Note: the PDK is modified. The flow below ran on ASAP7 with modified .lib files, in which the cells' delays, pin capacitances and power were randomly rescaled. The results are therefore not those of the original ASAP7. The other PDK files (.lef, .gds, wire RC) are unchanged.

===== src/rtl/stack_unit.sv =====
// LIFO stack with registered top-of-stack, replace (push+pop), sticky
// overflow/underflow flags and a high-water mark of occupancy.
module stack_unit #(
   parameter int DATA_W = 32,
   parameter int DEPTH  = 16,
   localparam int CNT_W = $clog2(DEPTH + 1)
) (
   input  logic              clk,
   input  logic              rst_n,
   input  logic              push,
   input  logic              pop,
   input  logic [DATA_W-1:0] din,
   input  logic              clr_err,
   output logic [DATA_W-1:0] top,
   output logic [DATA_W-1:0] pop_data,
   output logic              pop_valid,
   output logic [CNT_W-1:0]  count,
   output logic              full,
   output logic              empty,
   output logic              ovf,
   output logic              unf,
   output logic [CNT_W-1:0]  hwm
);

   localparam int AW = (DEPTH > 1) ? $clog2(DEPTH) : 1;
   localparam logic [CNT_W-1:0] FULL_CNT = CNT_W'(DEPTH);

   logic [DATA_W-1:0] r_mem [DEPTH];
   logic [CNT_W-1:0]  r_count, r_hwm;
   logic [DATA_W-1:0] r_top, r_pop_data;
   logic              r_pop_valid, r_ovf, r_unf;

   logic              w_full, w_empty;
   logic              w_wr, w_pop, w_repl, w_ovf_ev, w_unf_ev;
   logic [AW-1:0]     w_top_idx, w_nxt_idx, w_wr_idx;
   logic [CNT_W-1:0]  w_cnt_nxt;

   assign w_full  = (r_count == FULL_CNT);
   assign w_empty = (r_count == '0);

   // push+pop on an empty stack degrades to a plain push (and flags unf)
   assign w_wr     = (push & ~pop & ~w_full) | (push & pop & w_empty);
   assign w_pop    = pop & ~push & ~w_empty;
   assign w_repl   = push & pop & ~w_empty;
   assign w_ovf_ev = push & ~pop & w_full;
   assign w_unf_ev = pop & w_empty;

   assign w_top_idx = AW'(r_count - CNT_W'(1));
   assign w_nxt_idx = AW'(r_count - CNT_W'(2));
   assign w_wr_idx  = w_repl ? w_top_idx : AW'(r_count);

   always_comb begin
      w_cnt_nxt = r_count;
      if (w_wr)       w_cnt_nxt = r_count + CNT_W'(1);
      else if (w_pop) w_cnt_nxt = r_count - CNT_W'(1);
   end

   // storage is not reset; entries above count are never observed
   always_ff @(posedge clk) begin
      if (w_wr | w_repl) r_mem[w_wr_idx] <= din;
   end

   always_ff @(posedge clk or negedge rst_n) begin
      if (!rst_n) begin
         r_count     <= '0;
         r_hwm       <= '0;
         r_top       <= '0;
         r_pop_data  <= '0;
         r_pop_valid <= 1'b0;
         r_ovf       <= 1'b0;
         r_unf       <= 1'b0;
      end else begin
         r_count     <= w_cnt_nxt;
         r_pop_valid <= w_pop | w_repl;
         r_ovf       <= w_ovf_ev | (r_ovf & ~clr_err);
         r_unf       <= w_unf_ev | (r_unf & ~clr_err);
         if (w_cnt_nxt > r_hwm) r_hwm <= w_cnt_nxt;
         if (w_pop | w_repl) r_pop_data <= r_mem[w_top_idx];
         if (w_wr | w_repl)
            r_top <= din;
         else if (w_pop)
            r_top <= (r_count == CNT_W'(1)) ? '0 : r_mem[w_nxt_idx];
      end
   end

   assign top       = r_top;
   assign pop_data  = r_pop_data;
   assign pop_valid = r_pop_valid;
   assign count     = r_count;
   assign full      = w_full;
   assign empty     = w_empty;
   assign ovf       = r_ovf;
   assign unf       = r_unf;
   assign hwm       = r_hwm;

endmodule


===== config.mk =====
export PLATFORM = asap7
export DESIGN_NAME = stack_unit
export DESIGN_NICKNAME = d
export VERILOG_FILES = /design/src/rtl/stack_unit.sv
export SDC_FILE = /design/constraint.sdc
export NUM_CORES = 1
export LEC_CHECK = 0
export BC_NLDM_LIB_FILES = /design/modified/asap7sc7p5t_AO_RVT_FF_nldm_211120.lib /design/modified/asap7sc7p5t_INVBUF_RVT_FF_nldm_220122.lib /design/modified/asap7sc7p5t_OA_RVT_FF_nldm_211120.lib /design/modified/asap7sc7p5t_SIMPLE_RVT_FF_nldm_211120.lib /design/modified/asap7sc7p5t_SEQ_RVT_FF_nldm_220123.lib
export BUFFER_PORTS_ARGS = -buffer_cell BUFx2_ASAP7_75t_R
export CORE_AREA = 1 1 31.5 31.7
export CORNER = BC
export DETAILED_ROUTE_END_ITERATION = 7
export DIE_AREA = 0 0 32.5 32.7
export PLACE_DENSITY = 0.79
export SLEW_MARGIN = 20
export SYNTH_ARGS = -nofsm -noshare
export SYNTH_HDL_FRONTEND = slang
export SYNTH_SLANG_ARGS = --single-unit

===== constraint.sdc =====
# times in ps, capacitances in fF
create_clock -name clk -period 565 [get_ports clk]
set_clock_uncertainty 5 [all_clocks]
set_input_delay 56.5 -clock clk [delete_from_list [all_inputs] [get_ports clk]]
set_output_delay 56.5 -clock clk [all_outputs]
set_load 5 [all_outputs]

===== asap7_excerpts/config.mk =====
# Some lines of asap7/config.mk
# The design's config.mk overrides what is set with ?=.
export DONT_USE_CELLS          = *x1p*_ASAP7* *xp*_ASAP7*
export DONT_USE_CELLS          += SDF* ICG*
export IO_PLACER_H             ?= M4
export IO_PLACER_V             ?= M5
export PLACE_DENSITY ?= 0.60
export MIN_ROUTING_LAYER       ?= M2
export MIN_CLK_ROUTING_LAYER   ?= M4
export MAX_ROUTING_LAYER       ?= M7

===== asap7_excerpts/tech.lef =====
# Some lines of asap7/lef/asap7_tech_1x_201209.lef
LAYER M2
  TYPE ROUTING ;
  DIRECTION HORIZONTAL ;
  WIDTH 0.018 ;
  PITCH 0.045 0.036 ;
END M2
LAYER M3
  TYPE ROUTING ;
  DIRECTION VERTICAL ;
  PITCH 0.036 ;
  WIDTH 0.018 ;
END M3
LAYER M4
  TYPE ROUTING ;
  DIRECTION HORIZONTAL ;
  PITCH 0.048 ;
  WIDTH 0.024 ;
END M4
LAYER M5
  TYPE ROUTING ;
  DIRECTION VERTICAL ;
  PITCH 0.048 ;
  WIDTH 0.024 ;
END M5
LAYER M6
  TYPE ROUTING ;
  DIRECTION HORIZONTAL ;
  PITCH 0.064 ;
  WIDTH 0.032 ;
END M6
LAYER M7
  TYPE ROUTING ;
  DIRECTION VERTICAL ;
  PITCH 0.064 ;
  WIDTH 0.032 ;
  TYPE ROUTING ;
  DIRECTION VERTICAL ;
END M7
# Some lines of asap7/lef/asap7sc7p5t_28_R_1x_220121a.lef
SITE asap7sc7p5t
  CLASS CORE ;
  SIZE 0.054 BY 0.270 ;
END asap7sc7p5t

===== asap7_excerpts/setRC.tcl =====
# Some lines of asap7/setRC.tcl
# Resistance in kohm and capacitance in fF, per um of wire. Final timing uses extracted values instead.
set_layer_rc -layer M2 -resistance 4.62311E-02 -capacitance 1.84542E-01
set_layer_rc -layer M3 -resistance 3.63251E-02 -capacitance 1.53955E-01
set_layer_rc -layer M4 -resistance 2.03083E-02 -capacitance 1.89434E-01
set_layer_rc -layer M5 -resistance 1.93005E-02 -capacitance 1.71593E-01
set_layer_rc -layer M6 -resistance 1.18619E-02 -capacitance 1.76146E-01
set_layer_rc -layer M7 -resistance 1.25311E-02 -capacitance 1.47030E-01
set_wire_rc -signal -resistance 3.23151E-02 -capacitance 1.73323E-01
set_wire_rc -clock -resistance 5.13971E-02 -capacitance 1.44549E-01

===== asap7_excerpts/modified/cells.lib =====
/* Modified .lib (not the original ASAP7 values) */
/* Excerpt of the modified library that the flow read. It holds, for a selection of cell families,
   the type with the most total area after synthesis (run 1). Some cells of the worst setup path
   after synthesis (run 1) are included. Delay tables are given for some arcs of that path, cut to
   the rows and columns near its slews and loads. Of an arc's conditions, only those that set its
   delay on the path are kept. The other tables are samples, cut to their first index points. All
   files have the units and conditions of the first. Everything else is left out. */
/* /design/modified/asap7sc7p5t_AO_RVT_FF_nldm_211120.lib (modified) */
library (asap7sc7p5t_AO_RVT_FF_nldm_211120) {
  delay_model : table_lookup;
  capacitive_load_unit (1,ff);
  leakage_power_unit : "1pW";
  time_unit : "1ps";
  voltage_unit : "1V";
  input_threshold_pct_fall : 50;
  input_threshold_pct_rise : 50;
  nom_voltage : 0.77;
  output_threshold_pct_fall : 50;
  output_threshold_pct_rise : 50;
  slew_lower_threshold_pct_fall : 10;
  slew_lower_threshold_pct_rise : 10;
  slew_upper_threshold_pct_fall : 90;
  slew_upper_threshold_pct_rise : 90;
  lu_table_template (delay_template_7x7_x1) {
    variable_1 : input_net_transition;
    variable_2 : total_output_net_capacitance;
  }
  power_lut_template (power_template_7x7_x1) {
    variable_1 : input_transition_time;
    variable_2 : total_output_net_capacitance;
  }
  cell (AO21x1_ASAP7_75t_R) {
    area : 0.08748;
    leakage_power () {
      value : 107.44;
    }
    pin (Y) {
      direction : output;
      function : "(A1 * A2) + (B)";
      internal_power () {
        related_pin : "B";
        when : "(!A1 * !A2)";
        rise_power (power_template_7x7_x1) {
          index_1 ("5, 10, 20");
          index_2 ("0.72, 1.44");
          values ( \
            "0.0946679, 0.0991215", \
            "0.0901223, 0.093787", \
            "0.0874608, 0.0907828" \
          );
        }
      }
    }
    pin (A1) {
      direction : input;
      capacitance : 0.533207;
    }
    pin (A2) {
      direction : input;
      capacitance : 0.545389;
    }
    pin (B) {
      direction : input;
      capacitance : 0.545638;
    }
  }
  cell (AO221x1_ASAP7_75t_R) {
    area : 0.1458;
    pin (Y) {
      direction : output;
      function : "(A1 * A2) + (B1 * B2) + (C)";
      timing () {
        related_pin : "A2";
        timing_sense : positive_unate;
        timing_type : combinational;
        when : "(A1 * B1 * !B2 * !C)";
        cell_fall (delay_template_7x7_x1) {
          index_1 ("5, 10, 20");
          index_2 ("0.72, 1.44");
          values ( \
            "19.4058, 21.7596", \
            "20.366, 22.7333", \
            "22.033, 24.3977" \
          );
        }
      }
    }
    pin (A1) {
      direction : input;
      capacitance : 0.450982;
    }
    pin (A2) {
      direction : input;
      capacitance : 0.421582;
    }
    pin (B1) {
      direction : input;
      capacitance : 0.490574;
    }
    pin (B2) {
      direction : input;
      capacitance : 0.462324;
    }
    pin (C) {
      direction : input;
      capacitance : 0.459594;
    }
  }
}
/* /design/modified/asap7sc7p5t_INVBUF_RVT_FF_nldm_220122.lib (modified) */
library (asap7sc7p5t_INVBUF_RVT_FF_nldm_211120) {
  lu_table_template (delay_template_7x7_x1) {
    variable_1 : input_net_transition;
    variable_2 : total_output_net_capacitance;
  }
  cell (BUFx2_ASAP7_75t_R) {
    area : 0.0729;
    leakage_power () {
      value : 100.895;
    }
    pin (Y) {
      direction : output;
      function : "A";
    }
    pin (A) {
      direction : input;
      capacitance : 0.421241;
    }
  }
  cell (BUFx6f_ASAP7_75t_R) {
    area : 0.1458;
    pin (Y) {
      direction : output;
      function : "A";
      timing () {
        related_pin : "A";
        timing_sense : positive_unate;
        timing_type : combinational;
        cell_fall (delay_template_7x7_x1) {
          index_1 ("10, 20");
          index_2 ("5.76, 11.52");
          values ( \
            "11.8374, 14.0186", \
            "14.2869, 16.4281" \
          );
        }
      }
    }
    pin (A) {
      direction : input;
      capacitance : 0.973207;
    }
  }
  cell (INVx1_ASAP7_75t_R) {
    area : 0.04374;
    leakage_power () {
      value : 45.9888;
    }
    pin (Y) {
      direction : output;
      function : "!A";
      timing () {
        related_pin : "A";
        timing_sense : negative_unate;
        timing_type : combinational;
        cell_rise (delay_template_7x7_x1) {
          index_1 ("5, 10");
          index_2 ("0.72, 1.44, 2.88");
          values ( \
            "3.86104, 5.32916, 8.20395", \
            "4.9598, 6.57931, 9.44115" \
          );
        }
      }
    }
    pin (A) {
      direction : input;
      capacitance : 0.676879;
    }
  }
}
/* /design/modified/asap7sc7p5t_OA_RVT_FF_nldm_211120.lib (modified) */
library (asap7sc7p5t_OA_RVT_FF_nldm_211120) {
  lu_table_template (delay_template_7x7_x1) {
    variable_1 : input_net_transition;
    variable_2 : total_output_net_capacitance;
  }
  cell (OA211x2_ASAP7_75t_R) {
    area : 0.11664;
    pin (Y) {
      direction : output;
      function : "(A1 * B * C) + (A2 * B * C)";
      timing () {
        related_pin : "B";
        timing_sense : positive_unate;
        timing_type : combinational;
        when : "(A1 * A2 * C)";
        cell_fall (delay_template_7x7_x1) {
          index_1 ("5, 10, 20");
          index_2 ("1.44, 2.88, 5.76");
          values ( \
            "32.9865, 36.7002, 42.5995", \
            "35.0293, 38.7388, 44.6517", \
            "39.064, 42.7789, 48.694" \
          );
        }
      }
    }
    pin (A1) {
      direction : input;
      capacitance : 0.465403;
    }
    pin (A2) {
      direction : input;
      capacitance : 0.49056;
    }
    pin (B) {
      direction : input;
      capacitance : 0.375835;
    }
    pin (C) {
      direction : input;
      capacitance : 0.384644;
    }
  }
  cell (OA22x2_ASAP7_75t_R) {
    area : 0.1458;
    leakage_power () {
      value : 188.991;
    }
    pin (Y) {
      direction : output;
      function : "(A1 * B1) + (A1 * B2) + (A2 * B1) + (A2 * B2)";
    }
    pin (A1) {
      direction : input;
      capacitance : 0.5253;
    }
    pin (A2) {
      direction : input;
      capacitance : 0.558648;
    }
    pin (B1) {
      direction : input;
      capacitance : 0.484355;
    }
    pin (B2) {
      direction : input;
      capacitance : 0.531657;
    }
  }
  cell (OA33x2_ASAP7_75t_R) {
    area : 0.1458;
    pin (Y) {
      direction : output;
      function : "(A1 * B1) + (A1 * B2) + (A1 * B3) + (A2 * B1) + (A2 * B2) + (A2 * B3) + (A3 * B1) + (A3 * B2) + (A3 * B3)";
      timing () {
        related_pin : "B3";
        timing_sense : positive_unate;
        timing_type : combinational;
        when : "(A1 * !A2 * !A3 * !B1 * !B2)";
        cell_fall (delay_template_7x7_x1) {
          index_1 ("5, 10");
          index_2 ("2.88, 5.76, 11.52");
          values ( \
            "36.4649, 43.1875, 54.0838", \
            "38.0569, 44.7656, 55.6567" \
          );
        }
      }
    }
    pin (A1) {
      direction : input;
      capacitance : 0.497537;
    }
    pin (A2) {
      direction : input;
      capacitance : 0.47249;
    }
    pin (A3) {
      direction : input;
      capacitance : 0.527646;
    }
    pin (B1) {
      direction : input;
      capacitance : 0.52704;
    }
    pin (B2) {
      direction : input;
      capacitance : 0.510334;
    }
    pin (B3) {
      direction : input;
      capacitance : 0.55804;
    }
  }
}
/* /design/modified/asap7sc7p5t_SIMPLE_RVT_FF_nldm_211120.lib (modified) */
library (asap7sc7p5t_SIMPLE_RVT_FF_nldm_250407) {
  lu_table_template (delay_template_7x7) {
    variable_1 : input_net_transition;
    variable_2 : total_output_net_capacitance;
  }
  power_lut_template (power_template_7x7) {
    variable_1 : input_transition_time;
    variable_2 : total_output_net_capacitance;
  }
  cell (AND2x2_ASAP7_75t_R) {
    area : 0.08748;
    cell_leakage_power : 134.343;
    leakage_power () {
      value : 134.343;
    }
    pin (Y) {
      direction : output;
      function : "(A * B)";
    }
    pin (A) {
      direction : input;
      capacitance : 0.446766;
    }
    pin (B) {
      direction : input;
      capacitance : 0.455839;
    }
  }
  cell (AND5x1_ASAP7_75t_R) {
    area : 0.11664;
    pin (Y) {
      direction : output;
      function : "(A * B * C * D * E)";
      timing () {
        related_pin : "C";
        timing_sense : positive_unate;
        timing_type : combinational;
        cell_fall (delay_template_7x7) {
          index_1 ("10, 20");
          index_2 ("5.76, 11.52");
          values ( \
            "25.8484, 37.7711", \
            "28.7902, 40.7249" \
          );
        }
      }
    }
    pin (A) {
      direction : input;
      capacitance : 0.446967;
    }
    pin (B) {
      direction : input;
      capacitance : 0.411621;
    }
    pin (C) {
      direction : input;
      capacitance : 0.410505;
    }
    pin (D) {
      direction : input;
      capacitance : 0.41025;
    }
    pin (E) {
      direction : input;
      capacitance : 0.44272;
    }
  }
  cell (NAND2x1_ASAP7_75t_R) {
    area : 0.08748;
    cell_leakage_power : 63.5298;
    leakage_power () {
      value : 63.5298;
    }
    pin (Y) {
      direction : output;
      function : "(!A) + (!B)";
      timing () {
        related_pin : "A";
        timing_sense : negative_unate;
        timing_type : combinational;
        cell_rise (delay_template_7x7) {
          index_1 ("5, 10");
          index_2 ("0.72, 1.44");
          values ( \
            "6.66925, 8.39119", \
            "8.07882, 9.81105" \
          );
        }
      }
    }
    pin (A) {
      direction : input;
      capacitance : 0.917133;
    }
    pin (B) {
      direction : input;
      capacitance : 0.918467;
    }
  }
  cell (NOR2x1_ASAP7_75t_R) {
    area : 0.08748;
    cell_leakage_power : 58.7173;
    leakage_power () {
      value : 58.7173;
    }
    pin (Y) {
      direction : output;
      function : "(!A * !B)";
      timing () {
        related_pin : "A";
        timing_sense : negative_unate;
        timing_type : combinational;
        cell_rise (delay_template_7x7) {
          index_1 ("5, 10, 20");
          index_2 ("0.72, 1.44, 2.88");
          values ( \
            "9.19834, 11.7593, 16.7682", \
            "10.8506, 13.4933, 18.5272", \
            "12.9791, 16.13, 21.7235" \
          );
        }
      }
      internal_power () {
        related_pin : "B";
        rise_power (power_template_7x7) {
          index_1 ("5, 10");
          index_2 ("0.72, 1.44, 2.88");
          values ( \
            "0.372977, 0.381597, 0.388529", \
            "0.363394, 0.370542, 0.379962" \
          );
        }
      }
    }
    pin (A) {
      direction : input;
      capacitance : 0.806186;
    }
    pin (B) {
      direction : input;
      capacitance : 0.817101;
    }
  }
  cell (OR3x1_ASAP7_75t_R) {
    area : 0.08748;
    cell_leakage_power : 99.0171;
    leakage_power () {
      value : 99.0171;
    }
    pin (Y) {
      direction : output;
      function : "(A) + (B) + (C)";
    }
    pin (A) {
      direction : input;
      capacitance : 0.568715;
    }
    pin (B) {
      direction : input;
      capacitance : 0.533473;
    }
    pin (C) {
      direction : input;
      capacitance : 0.562253;
    }
  }
  cell (OR5x1_ASAP7_75t_R) {
    area : 0.11664;
    pin (Y) {
      direction : output;
      function : "(A) + (B) + (C) + (D) + (E)";
      timing () {
        related_pin : "E";
        timing_sense : positive_unate;
        timing_type : combinational;
        cell_fall (delay_template_7x7) {
          index_1 ("20, 40");
          index_2 ("1.44, 2.88");
          values ( \
            "49.9068, 56.8665", \
            "53.1367, 60.1035" \
          );
        }
      }
    }
    pin (A) {
      direction : input;
      capacitance : 0.493586;
    }
    pin (B) {
      direction : input;
      capacitance : 0.454556;
    }
    pin (C) {
      direction : input;
      capacitance : 0.452812;
    }
    pin (D) {
      direction : input;
      capacitance : 0.453166;
    }
    pin (E) {
      direction : input;
      capacitance : 0.488635;
    }
  }
  cell (TIEHIx1_ASAP7_75t_R) {
    area : 0.04374;
    cell_leakage_power : 1.59132;
    leakage_power () {
      value : 1.59132;
    }
    pin (H) {
      direction : output;
      function : "1";
    }
  }
  cell (XNOR2x2_ASAP7_75t_R) {
    area : 0.16038;
    cell_leakage_power : 284.032;
    leakage_power () {
      value : 284.032;
    }
    pin (Y) {
      direction : output;
      function : "(A * B) + (!A * !B)";
      timing () {
        related_pin : "A";
        timing_sense : non_unate;
        timing_type : combinational;
        cell_rise (delay_template_7x7) {
          index_1 ("5, 10, 20");
          index_2 ("1.44, 2.88");
          values ( \
            "17.2103, 19.0922", \
            "18.1693, 20.0557", \
            "19.8477, 21.7317" \
          );
        }
      }
    }
    pin (A) {
      direction : input;
      capacitance : 0.887437;
    }
    pin (B) {
      direction : input;
      capacitance : 0.831759;
    }
  }
}
/* /design/modified/asap7sc7p5t_SEQ_RVT_FF_nldm_220123.lib (modified) */
library (asap7sc7p5t_SEQ_RVT_FF_nldm_220123) {
  lu_table_template (delay_template_7x7) {
    variable_1 : input_net_transition;
    variable_2 : total_output_net_capacitance;
  }
  power_lut_template (passive_power_template_7x1) {
    variable_1 : input_transition_time;
  }
  cell (DFFASRHQNx1_ASAP7_75t_R) {
    area : 0.37908;
    pin (QN) {
      direction : output;
      function : "IQN";
      timing () {
        related_pin : "CLK";
        timing_sense : non_unate;
        timing_type : rising_edge;
        cell_fall (delay_template_7x7) {
          index_1 ("5, 10, 20");
          index_2 ("0.72, 1.44, 2.88");
          values ( \
            "44.1921, 48.9332, 56.5755", \
            "46.0461, 50.7933, 58.4363", \
            "49.4367, 54.1764, 61.8299" \
          );
        }
      }
    }
    pin (CLK) {
      direction : input;
      capacitance : 0.467931;
    }
    pin (D) {
      direction : input;
      capacitance : 0.579789;
    }
    pin (RESETN) {
      direction : input;
      capacitance : 0.746705;
    }
    pin (SETN) {
      direction : input;
      capacitance : 1.08295;
    }
    ff (IQN,IQNN) {
      clear : "!SETN";
      clocked_on : "CLK";
      next_state : "!D";
      preset : "!RESETN";
    }
  }
  cell (DFFHQNx1_ASAP7_75t_R) {
    area : 0.2916;
    leakage_power () {
      value : 268.242;
    }
    pin (QN) {
      direction : output;
      function : "IQN";
    }
    pin (CLK) {
      direction : input;
      capacitance : 0.485469;
      internal_power () {
        when : "(!D * !QN)";
        fall_power (passive_power_template_7x1) {
          index_1 ("5, 10, 20");
          values ( \
            "0.496358, 0.492351, 0.488785" \
          );
        }
      }
    }
    pin (D) {
      direction : input;
      capacitance : 0.577855;
    }
    ff (IQN,IQNN) {
      clocked_on : "CLK";
      next_state : "!D";
    }
  }
}

(results with the modified .lib)
# Word level (Yosys, flattened, before mapping)
# Memories as Yosys holds them, arrays and structs flattened. A register that Yosys moved wholly into a read port is not among the register bits.
# Cells that the tools add are included.
# W data, S select, Z words.
word_totals:
  regBits: 45
  mem_bits_rw: 512
  in_bits: 37
  out_inout_bits: 79
  wordCells: 45
  mem_count: 1
op_classes:
  add_sub_neg: 3
  order_cmp: 1
  n_eq_ne: 2
  mux: 8
  n_bitwise: 21
  n_reduce_logical: 3
memory_table:
  columns: ["name", "words", "word_bits", "read_ports", "rd_clocked_by_memory_dff", "wr", "line", "source"]
  rows:
  - ["r_mem", 16, 32, 2, 1, 1, "28", "logic [DATA_W-1:0] r_mem [DEPTH];"]
ops:
  columns: ["operator", "count"]
  rows:
  - ["$mux W32", 3]
  - ["$and A1 B1 Y1", 11]
  - ["$mux W5", 2]
  - ["$add A5 B1 Y5 const B", 1]
  - ["$eq A5 B1 Y1 const B", 1]
  - ["$eq A5 B5 Y1 const B", 1]
  - ["$gt A5 B5 Y1", 1]
  - ["$logic_not A5 Y1", 1]
  - ["$not A1 Y1", 5]
  - ["$or A1 B1 Y1", 5]
  - ["$sub A5 B1 Y5 const B", 1]
  - ["$mux W4", 1]
  - ["$sub A4 B2 Y4 const B", 1]
  - ["$mux W1", 2]
  - ["$reduce_bool A2 Y1", 1]
  - ["$logic_not A1 Y1", 1]

# Longest topological paths before layout
# Gate-level depths: netlist (run 1).
logic_depth:
  depth_word: 7
  depth_mapped: 12
  ltp_nobuf: 8

# Least setup slack after synthesis (run 1)
# No wires, ideal clock.
synth_path:
  path_type: "register to register"
  startpoint: "register r_count[1], in the netlist count[1]"
  endpoint: "register r_hwm[2], in the netlist hwm[2]"
  arrival_ps: 286.6
  required_time_ps: 553.9
  path_slack_ps: 267.3
  stages_incl_launch_ff: 9
  path_buffers: 1
  synth_period_minus_slack_ps: 297.7
  path_cell_list: "DFFASRHQNx1 > OR5x1 > OR3x1 > OA211x2 > BUFx6f > AO221x1 > OA33x2 > OR3x1 > AND5x1"
synth_via:
  elab_chain_len: 6
synth_lines:
  columns: ["element", "line", "source"]
  rows:
  - ["start: declaration", "29", "logic [CNT_W-1:0] r_count, r_hwm;"]
  - ["start signal: assignment", "73", "r_count <= w_cnt_nxt;"]
  - ["branches (longest 4 deep; another with $sub A5 B1 Y5)", null, null]
  - ["$mux W5 *", "54", "if (w_wr) w_cnt_nxt = r_count + CNT_W'(1);"]
  - ["named net w_cnt_nxt[4]", "36", "logic [CNT_W-1:0] w_cnt_nxt;"]
  - ["$gt A5 B5 Y1 *", "77", "if (w_cnt_nxt > r_hwm) r_hwm <= w_cnt_nxt;"]
  - ["end signal: assignment", "77", null]
  - ["end: declaration", "29", null]
# Mark *: on every way through the listed nets, which the timed path passes.
# A chain may end at the register's enable or synchronous reset.

# Final worst setup path (run 1)
layout_path:
  startpoint: "register r_count[0], in the netlist count[0]"
  endpoint: "register r_pop_data[12], in the netlist pop_data[12] (read register of r_mem)"
layout_via:
  elab_chain_len: 4
layout_lines:
  columns: ["element", "line", "source"]
  rows:
  - ["branches (longest 4 deep; another with $sub A5 B1 Y5)", null, null]
  - ["end: declaration", "30", "logic [DATA_W-1:0] r_top, r_pop_data;"]
# Parallel ways; which one is timed is not known.

# Use of the excerpt's cells after synthesis (run 1)
synth_cells_by_type:
  columns: ["cell_type", "count", "total_area_um2"]
  rows:
  - ["DFFHQNx1", 512, 149.299]
  - ["AO21x1", 829, 72.521]
  - ["NOR2x1", 487, 42.603]
  - ["AND2x2", 357, 31.230]
  - ["DFFASRHQNx1", 77, 29.189]
  - ["BUFx2", 390, 28.431]
  - ["OA22x2", 133, 19.391]
  - ["OR3x1", 188, 16.446]
  - ["OA211x2", 88, 10.264]
  - ["AO221x1", 42, 6.124]
  - ["NAND2x1", 65, 5.686]
  - ["INVx1", 91, 3.980]
  - ["XNOR2x2", 9, 1.443]
  - ["OA33x2", 3, 0.437]
  - ["BUFx6f", 2, 0.292]
  - ["AND5x1", 1, 0.117]
  - ["OR5x1", 1, 0.117]
  - ["TIEHIx1", 1, 0.044]
  - ["types not in the excerpt (19)", 367, 42.020]
  - ["total", 3643, 459.634]

# Worst setup path after synthesis (run 1), arc by arc
# No wires, ideal clock.
synth_launch:
  path_type: "register to register"
  launch_clock_arrival_ps: 0.0
synth_path_arcs:
  columns: ["cell_type", "arc", "edges", "input_slew_ps", "output_load_fF", "cell_delay_ps"]
  rows:
  - ["DFFASRHQNx1", "CLK->QN", "rise->fall", 0.0, 2.87, 54.7]
  - ["OR5x1", "E->Y", "fall->fall", 32.4, 1.48, 52.1]
  - ["OR3x1", "C->Y", "fall->fall", 21.1, 0.37, 28.7]
  - ["OA211x2", "B->Y", "fall->fall", 9.5, 0.97, 33.6]
  - ["BUFx6f", "A->Y", "fall->fall", 13.0, 6.07, 12.7]
  - ["AO221x1", "A2->Y", "fall->fall", 6.9, 0.56, 19.2]
  - ["OA33x2", "B3->Y", "fall->fall", 7.4, 4.47, 40.9]
  - ["OR3x1", "C->Y", "fall->fall", 25.7, 0.40, 29.6]
  - ["AND5x1", "C->Y", "fall->fall", 10.0, 0.58, 15.1]
synth_path_end:
  arrival_ps: 286.6
  required_time_ps: 553.9
  path_slack_ps: 267.3

(results with the modified .lib)
==> flow_summary.rst, run 1 <==
.. list-table::
   :header-rows: 1

   * - Metric
     - Value
   * - Root Driver
     - BUFx8
   * - Worst hold path class
     - input pin to asynchronous set/reset pin
   * - CP Data Required Time
     - 593 ps
   * - Maximum buffer depth of the clock tree
     - 3
   * - Placed Cells incl. Taps
     - 3772
   * - Post-CTS Setup Bufs
     - 0
   * - Outcome
     - complete, but fails checks
   * - Critical path buffers and inverters
     - 2
   * - Mapped Avg Cell Area
     - 0.126 sq um
   * - Minimum clock period
     - 419 ps
   * - Most frequent standard cell in the layout excluding fill and tap cells
     - AO21x1
   * - Global placer's final weighted congestion
     - 0.589
   * - Element type at the critical path start
     - register
   * - Remaining design rule violation count
     - 0
   * - Syn-to-layout area delta
     - 2.39%
   * - GR Util All Layers
     - 12.6%
   * - Number of I/O port buffers
     - 115
   * - Die outline area
     - 1060 sq um
   * - Ratio of cells with drive above 1 in the final layout
     - 24.8%
   * - Height of the die
     - 32.7 um
   * - Top delay family on crit path
     - compound AO/OA/AOI/OAI gates
   * - Max-Cap Viols
     - 0
   * - Post-layout nets
     - 3566
   * - Syn Std Cell Area
     - 460 sq um
   * - Half-perimeter wire length after placement
     - 6630 um
   * - Cell type of the slowest stage on the worst timing path
     - OA22x2
   * - Number of warning messages in the yosys log
     - 1
   * - VDD IR-drop max
     - 0.00790 V
   * - Detailed-router iteration count before antenna repair
     - 4
   * - Per-cell via count in the routed design
     - 8.91
   * - Global-route wire length before repair
     - 17000 um
   * - Initial standard-cell utilization of the core
     - 49.5%
   * - Clock tree from TritonCTS
     - done
   * - Worst skew pair latency
     - 53 ps
   * - Relative slew slack
     - -0.840%
   * - Data arrival time of the critical path
     - 446 ps
   * - Total global routing overflow
     - 0
   * - Seq cells post-synth
     - 589
   * - Reg clk slew, reported paths
     - 9 ps
   * - Proportion of synthesized chip area in sequential cells
     - 38.8%
   * - Routed wire length
     - 11700 um
   * - Count of H-tree levels built during CTS
     - 2
   * - Final cell count without fillers
     - 3837
   * - Register-to-register setup slack
     - 146 ps
   * - Slew of the pin with the lowest slew margin
     - 323 ps
   * - RSZ-0062 raised after global routing
     - no
   * - Row count
     - 113
   * - Count of nets left with antenna violations after detail routing
     - 0
   * - Number of endpoints failing setup at the final stage
     - 0
   * - Boundary Pins
     - 116
   * - Leading cell types in the layout, fill and taps excluded
     - AO21x1, DFFHQNx1, NOR2x1, AND2x2, OR3x1
   * - Type of destination of the critical path
     - register
   * - Placeable core region
     - 929 sq um
   * - Crit path largest cell delay
     - 79 ps
   * - Crit path max fanout
     - 134
   * - Number of pins exceeding their max-slew limit in the final report
     - 18
   * - Vias after detailed routing
     - 34.2k
   * - Average routed wire per standard cell
     - 3.04 um
   * - Critical setup path kind
     - register to register
   * - Number of distinct library cell variants in the gate-level netlist after synthesis
     - 37
   * - Maximum number of pins on one net before global-route repair
     - 151
   * - Violations in the final reports
     - max-slew violations
   * - Primary FF master, synth
     - DFFHQNx1
   * - Post-layout total power
     - 9310 uW
   * - Number of global-route vias before repair
     - 28.9k
   * - Number of hold buffers added after cts
     - 0
   * - Final period util
     - 74.1%
   * - Power density over the cells
     - 19800 nW/um^2
   * - Cell count after synthesis
     - 3643
   * - Series of cell instances along the critical path
     - BUFx6f > BUFx16f > OA22x2 > OA211x2 > OR3x1 > AND3x1 > AOI21x1
   * - Drt initial violations
     - 1049
   * - Leakage power
     - 0.410 uW
   * - Worst slack at placement
     - 168 ps
   * - Die width
     - 32.5 um
   * - Max Clock Freq
     - 2.39 GHz
   * - Fill cell instance count of the final layout
     - 4581
   * - Number of endpoints with negative hold slack in the final report
     - 0
   * - Number of buffers created by CTS
     - 37
   * - Min setup slack post-route
     - 146 ps
   * - Post-cts resize count
     - 0
   * - Setup TNS
     - 0 ps
   * - Count of clock tree sinks
     - 589
   * - Fraction of registers with async set/reset
     - 13.1%
   * - Antenna fix cells
     - 0
   * - Hold Slack
     - 4.50 ps
## report_power, final
group	leakage [uW]	switching [uW]	internal (uW)
clock	0.0162	528	617
combinational	0.240	2630	2810
sequential	0.154	643	2090
## final timing paths
| check | from | end | cells past startpoint |
|---|---|---|---|
| max in group asynchronous | rst_n | pop_data[5] | 2 |
| worst min register to register | pop_data[10] | pop_data[10] | 1 |
| min in group clk | clr_err | ovf | 3 |
| worst min-delay path | rst_n | pop_data[25] | 1 |
| worst max register to register | count[0] | pop_data[12] | 7 |
| worst max-delay path | count[0] | pop_data[12] | 7 |
## routing by layer
metal  wire length [um]  global-route usage, %
M2                 3980                   29.9
M3                 5590                   25.7
M4                 1770                   3.25
M5                  320                   2.41
M6                    6                 0.0460
M7                    0                      0
## metrics by stage
stage | area (sq um) | utilization (%)
6_report | 471 | 50.6
5_1_grt | 471 | 50.6
4_1_cts | 470 | 50.6
3_5_place_dp | 456 | 49.1
3_3_place_gp | 456 | 49.0
2_1_floorplan | 463 | -
## flip-flops by register name (all words and copies together) (netlist names)
register / flops
top: 32
pop_valid: 1
unf: 1
pop_data: 32
count: 5
r_mem: 512
ovf: 1
hwm: 5
## area by class of cell
cell class / instances / area [sq um] / area share, %
Inverter: 91 / 4.02 / 0.855
Clock buffer: 59 / 14.0 / 2.98
Sequential cell: 589 / 178 / 37.9
Clock inverter: 5 / 0.379 / 0.0805
Tap cell: 283 / 8.25 / 1.75
Multi-Input combinational cell: 2570 / 249 / 52.8
Tie cell: 77 / 3.37 / 0.716
Timing Repair Buffer: 163 / 13.4 / 2.85
## kinds of logic (layout without fill, tap and decap cells)
logic type             after synthesis  after routing  synth area share, %
AO/OA/AOI/OAI                     1322           1322                 29.9
XOR/XNOR                             9              9                0.314
buffers and inverters              483            318                 7.11
flip-flops                         589            589                 38.8
other                                1             77              0.00952
AND/OR/NAND/NOR                   1239           1239                 23.8
## Yosys cell counts (all sizes together), types with 3 or more instances
master	n	area share, %
DFFHQN	512	32
AND2	357	6.8
NAND2	65	1.2
AO221	42	1.3
AO22	120	3.4
OA211	88	2.2
OR3	188	3.6
AOI211	3	0.11
DFFASRHQN	77	6.4
OA22	133	4.2
OA21	38	0.84
AOI21	36	0.91
AND3	91	1.7
OA33	3	0.095
OAI21	11	0.28
OR4	4	0.089
OA222	7	0.27
XNOR2	9	0.31
BUF	392	6.2
AND4	37	0.82
OR2	4	0.076
INV	91	0.87
AO32	3	0.076
NOR2	487	9.3
AO21	829	16
Power figures use the tool's default switching activity.
==> run 2: changes to the inputs <==
Clock period 565 ps to 410 ps, I/O delays scaled along.
(results with the modified .lib)
==> flow_summary.rst, run 2 (synthesis results as in run 1) <==
.. list-table::
   :header-rows: 1

   * - Metric
     - Value
   * - Outcome
     - finished, final reports clean
   * - VDD IR-drop max
     - 0.00999 V
   * - Half-perimeter wire length after placement
     - 6830 um
   * - Type of destination of the critical path
     - register
   * - Post-CTS Setup Bufs
     - 0
   * - Data arrival time of the critical path
     - 428 ps
   * - Crit path max fanout
     - 115
   * - Relative slew slack
     - 12.8%
   * - Most frequent standard cell in the layout excluding fill and tap cells
     - AO21x1
   * - Boundary Pins
     - 116
   * - Global placer's final weighted congestion
     - 0.581
   * - Per-cell via count in the routed design
     - 8.87
   * - Maximum number of pins on one net before global-route repair
     - 166
   * - Post-layout nets
     - 3611
   * - Logic pwr share
     - 58.2%
   * - Detailed-router iteration count before antenna repair
     - 4
   * - Number of endpoints with negative hold slack in the final report
     - 0
   * - Max-Cap Viols
     - 0
   * - Cell type of the slowest stage on the worst timing path
     - OA22x2
   * - Antenna fix cells
     - 0
   * - Power density over the cells
     - 27200 nW/um^2
   * - Die width
     - 32.5 um
   * - Clock tree from TritonCTS
     - done
   * - M2 Routed Length
     - 4030 um
   * - Die outline area
     - 1060 sq um
   * - Drt initial violations
     - 1115
   * - Average routed wire per standard cell
     - 3.10 um
   * - Largest Register
     - r_mem
   * - Number of I/O port buffers
     - 115
   * - Setup TNS
     - 0 ps
   * - Root Driver
     - BUFx8
   * - Remaining design rule violation count
     - 0
   * - Number of global-route vias before repair
     - 29.3k
   * - Leakage power
     - 0.418 uW
   * - Placed inst area
     - 460 sq um
   * - Global-route wire length before repair
     - 17600 um
   * - Series of cell instances along the critical path
     - BUFx6f > BUFx16f > OA22x2 > OA211x2 > OR3x1 > OA211x2 > AOI21x1
   * - Count of clock tree sinks
     - 589
   * - Worst hold path class
     - input pin to register
   * - Worst slack at placement
     - 68.9 ps
   * - Register-to-Register Path Depth
     - 7
   * - Syn-to-layout area delta
     - 3.78%
   * - Total global routing overflow
     - 0
   * - CP Data Required Time
     - 439 ps
   * - Minimum clock period
     - 399 ps
   * - Dominant cell type by count on the critical path
     - OA211x2
   * - Switching component of the power
     - 5280 uW
   * - Total M4 wirelength after detailed routing
     - 1830 um
   * - Routed wire length
     - 12100 um
   * - Maximum buffer depth of the clock tree
     - 3
   * - Sw frac
     - 40.7%
   * - Max FFs per register
     - 512
   * - Number of hold buffers added after cts
     - 9
   * - Cell-internal power
     - 7690 uW
   * - Initial standard-cell utilization of the core
     - 49.5%
   * - Post-layout total power
     - 13000 uW
   * - Vias after detailed routing
     - 34.5k
   * - RSZ-0062 raised after global routing
     - no
   * - Part of the power in registers
     - 29.1%
   * - Number of buffers created by CTS
     - 38
   * - Final period util
     - 97.3%
   * - Crit path largest cell delay
     - 73 ps
   * - Height of the die
     - 32.7 um
   * - Post-layout instance area
     - 477 sq um
   * - Part of the power in the clock network
     - 12.7%
   * - Number of pins exceeding their max-slew limit in the final report
     - 0
   * - Post-cts resize count
     - 0
   * - Min setup slack post-route
     - 11.1 ps
   * - Count of nets left with antenna violations after detail routing
     - 0
   * - Max Clock Freq
     - 2.51 GHz
   * - GR Util All Layers
     - 13.1%
   * - Routed wire length on M3
     - 5770 um
   * - Count of H-tree levels built during CTS
     - 2
   * - Critical setup path kind
     - register to register
   * - Row count
     - 113
   * - Worst skew pair latency
     - 55 ps
   * - Reg clk slew, reported paths
     - 15 ps
   * - Number of endpoints failing setup at the final stage
     - 0
   * - Ratio of cells with drive above 1 in the final layout
     - 25.8%
   * - Slew of the pin with the lowest slew margin
     - 279 ps
   * - Hold depth
     - 2
   * - Leading cell types in the layout, fill and taps excluded
     - AO21x1, DFFHQNx1, NOR2x1, AND2x2, OR3x1
   * - Element type at the critical path start
     - register
   * - Hold Slack
     - 3.32 ps
   * - Placeable core region
     - 929 sq um
==> run 2: layer usage <==
layer	share of wire, %	up-vias	track usage [%]
M1	-	12400	-
M2	33	18700	30.9
M3	48	2966	26.5
M4	15	320	3.38
M5	3.2	18	2.79
M6	0.27	10	0.334
M7	0.058	-	0.0470
==> run 2: per-stage QoR <==
step,cells,util (%)
global placement,3802,49.5
finish,3887,51.3
detailed placement,3802,49.5
CTS,3881,51.2
global route,3887,51.3
floorplan,3719,-
==> run 2: final cells by class <==
| cell class | instances | area [sq um] |
|---|---|---|
| fillers | 4568 | 452 |
| multi-input cells | 2570 | 249 |
| flip-flops and latches | 589 | 178 |
| repair buffers | 207 | 18.7 |
| clock buffers | 56 | 14.5 |
| well taps | 283 | 8.25 |
| inverters | 91 | 4.02 |
| tie cells | 77 | 3.37 |
| clock inverters | 14 | 0.991 |
==> run 2: path summary, 6_finish.rpt <==
check / from / to / slack (ps)
setup / recovery: count[0] / pop_data[30] / 11
hold / removal: din[26] / r_mem[2][26] / 3
setup reg to reg: count[0] / pop_data[30] / 11
hold reg to reg: pop_data[7] / pop_data[7] / 40
max in group asynchronous: rst_n / pop_data[5] / 316
min in group asynchronous: rst_n / pop_data[19] / 7
==> run 2: power groups by stage <==
stage / Sequential [uW] / Combinational [uW] / Clock [uW]
detailed placement: 3780 / 7350 / 0
global route: 3830 / 7780 / 1700
floorplan: 3640 / 6460 / 0
finish: 3770 / 7540 / 1650
CTS: 3760 / 7370 / 1640
global placement: 3790 / 7280 / 0
==> run 2: worst max-delay path, delay by kind of cell (launching register included) <==
kind | cells | cell delay, ps
and+or+nand+nor | 1 | 28
DFF | 1 | 51
AOI/OAI and AO/OA | 4 | 156
buffers and inverters | 2 | 40
==> run 3: changes to the inputs <==
Settings changed: PLACE_DENSITY 0.79 to 0.82.
Clock period 410 ps to 361 ps, I/O delays scaled along.
(results with the modified .lib)
==> flow_summary.rst, run 3 (synthesis results as in run 1) <==
.. list-table::
   :header-rows: 1

   * - Metric
     - Value
   * - Number of endpoints failing setup at the final stage
     - 5
   * - CP Data Required Time
     - 389 ps
   * - Top delay family on crit path
     - simple AND/OR/NAND/NOR gates
   * - Number of endpoints with negative hold slack in the final report
     - 0
   * - Per-cell via count in the routed design
     - 8.85
   * - VDD IR-drop max
     - 0.0133 V
   * - Crit path max fanout
     - 137
   * - Half-perimeter wire length after placement
     - 7090 um
   * - Final cell count without fillers
     - 3929
   * - Final period util
     - 102%
   * - Clock tree from TritonCTS
     - done
   * - Largest Register
     - r_mem
   * - Number of pins exceeding their max-slew limit in the final report
     - 0
   * - Number of I/O port buffers
     - 115
   * - Reg2reg start
     - count[0]
   * - Die outline area
     - 1060 sq um
   * - Leakage power
     - 0.420 uW
   * - Number of buffers created by CTS
     - 37
   * - Register-to-register setup slack
     - -8 ps
   * - Fill cell instance count of the final layout
     - 4547
   * - Element type at the critical path start
     - register
   * - Boundary Pins
     - 116
   * - Power density over the cells
     - 30700 nW/um^2
   * - Max-Cap Viols
     - 0
   * - Post-CTS Setup Bufs
     - 0
   * - Most frequent standard cell in the layout excluding fill and tap cells
     - AO21x1
   * - Maximum buffer depth of the clock tree
     - 3
   * - Critical path buffers and inverters
     - 3
   * - Outcome
     - complete, but fails checks
   * - Crit path largest cell delay
     - 72 ps
   * - Root Driver
     - BUFx8
   * - Max FFs per register
     - 512
   * - Syn-to-layout area delta
     - 4.37%
   * - Critical path launch point
     - count[0]
   * - Remaining design rule violation count
     - 0
   * - Count of clock tree sinks
     - 589
   * - Height of the die
     - 32.7 um
   * - Count of nets left with antenna violations after detail routing
     - 0
   * - Antenna fix cells
     - 0
   * - Global-route wire length before repair
     - 17500 um
   * - Data arrival time of the critical path
     - 397 ps
   * - Worst hold path class
     - input pin to register
   * - Reg2reg end
     - pop_data[6]
   * - Series of cell instances along the critical path
     - BUFx3 > INVx3 > BUFx6f > OR3x1 > AND4x1 > OR3x1 > AND3x1 > AOI21x1
   * - Row count
     - 113
   * - Type of destination of the critical path
     - register
   * - CP Depth
     - 8
   * - Routed wire length
     - 12100 um
   * - Vias after detailed routing
     - 34.8k
   * - Relative slew slack
     - 9.56%
   * - Register-to-Register Path Depth
     - 8
   * - Number of global-route vias before repair
     - 29.6k
   * - Count of H-tree levels built during CTS
     - 2
   * - Violations in the final reports
     - negative setup slack
   * - Average routed wire per standard cell
     - 3.07 um
   * - Minimum clock period
     - 369 ps
   * - Worst skew pair latency
     - 54 ps
   * - Slew of the pin with the lowest slew margin
     - 289 ps
   * - Global placer's final weighted congestion
     - 0.593
   * - Post-layout nets
     - 3654
   * - Cell type of the slowest stage on the worst timing path
     - OR3x1
   * - Placeable core region
     - 929 sq um
   * - Max Clock Freq
     - 2.71 GHz
   * - Min setup slack post-route
     - -8.47 ps
   * - RSZ-0062 raised after global routing
     - no
   * - Critical setup path kind
     - register to register
   * - Placed Cells incl. Taps
     - 3823
   * - Ratio of cells with drive above 1 in the final layout
     - 26.7%
   * - Dominant cell type by count on the critical path
     - OR3x1
   * - Detailed-router iteration count before antenna repair
     - 6
   * - Die width
     - 32.5 um
   * - Total global routing overflow
     - 0
   * - Setup crit end
     - pop_data[6]
   * - Maximum number of pins on one net before global-route repair
     - 158
   * - Post-layout total power
     - 14700 uW
   * - Reg clk slew, reported paths
     - 12 ps
   * - GR Util All Layers
     - 13.0%
   * - Leading cell types in the layout, fill and taps excluded
     - AO21x1, DFFHQNx1, NOR2x1, AND2x2, OR3x1
   * - Drt initial violations
     - 975
   * - Initial standard-cell utilization of the core
     - 49.5%
run 3: cell count changes in the layout (fill, tap and decap cells not counted), sizes merged:
cell,delta
INV,-4
XNOR2,+2
BUF,+44
run 3: where the power goes:
part / switching (uW) / internal, uW / leakage (uW)
clock: 844 / 969 / 0.0166
sequential: 1030 / 3270 / 0.154
combinational: 4130 / 4470 / 0.250
run 3: layout make-up:
cell class,count,area (sq um),share of cell area [%]
flip-flops and latches,589,178,37.2
clock inverters,10,0.758,0.158
tie cells,77,3.37,0.702
repair buffers,249,21.8,4.54
inverters,91,4.02,0.839
well taps,283,8.25,1.72
clock buffers,58,14.0,2.92
multi-input cells,2572,249,51.9
run 3: how the worst min path moves through the flow:
stage                      startpoint  cells past startpoint  slack, ps     endpoint
final                         din[14]                      2          4      top[14]
after global routing             push                      3        0.2          ovf
after CTS                        push                      3       0.09          ovf
after detailed placement  pop_data[7]                      1         40  pop_data[7]
after global placement    pop_data[7]                      1         39  pop_data[7]
after floorplan                 rst_n                      0         11     count[0]
run 3: per-layer routing:
layer | global-route usage [%] | vias up | wire, um
M7 | 0 | - | 0
M6 | 0.0978 | 2 | 14
M5 | 2.15 | 8 | 291
M4 | 3.52 | 269 | 2030
M3 | 27.0 | 3240 | 5890
M2 | 30.4 | 18700 | 3850
M1 | - | 12500 | -
run 3: timing repair:
action / in CTS / in global routing
hold buffers: 35 / 1
hold endpoints to repair: 450 / 4
gates resized for setup: 0 / 4
endpoints found under the setup margin: 0 / 23
run 3: worst register-to-register path, stage delays in order (launching register included):
cell         delay [ps]
DFFASRHQNx1          70
BUFx3                24
INVx3                13
BUFx6f               17
OR3x1               157
AND4x1               13
OR3x1                28
AND3x1               15
AOI21x1               8
run 3: metrics by stage:
step	hold slack, ps	worst slack, ps	instance area [sq um]	utilization [%]	TNS [ps]
after floorplan	10.6	63.3	463	-	0
after global placement	39.2	33.6	462	49.7	0
after detailed placement	39.7	27.3	462	49.7	0
after CTS	0.0864	22.8	479	51.6	0
after global routing	0.209	9.67	480	51.6	0
final	4.21	-8.47	480	51.6	-31.4
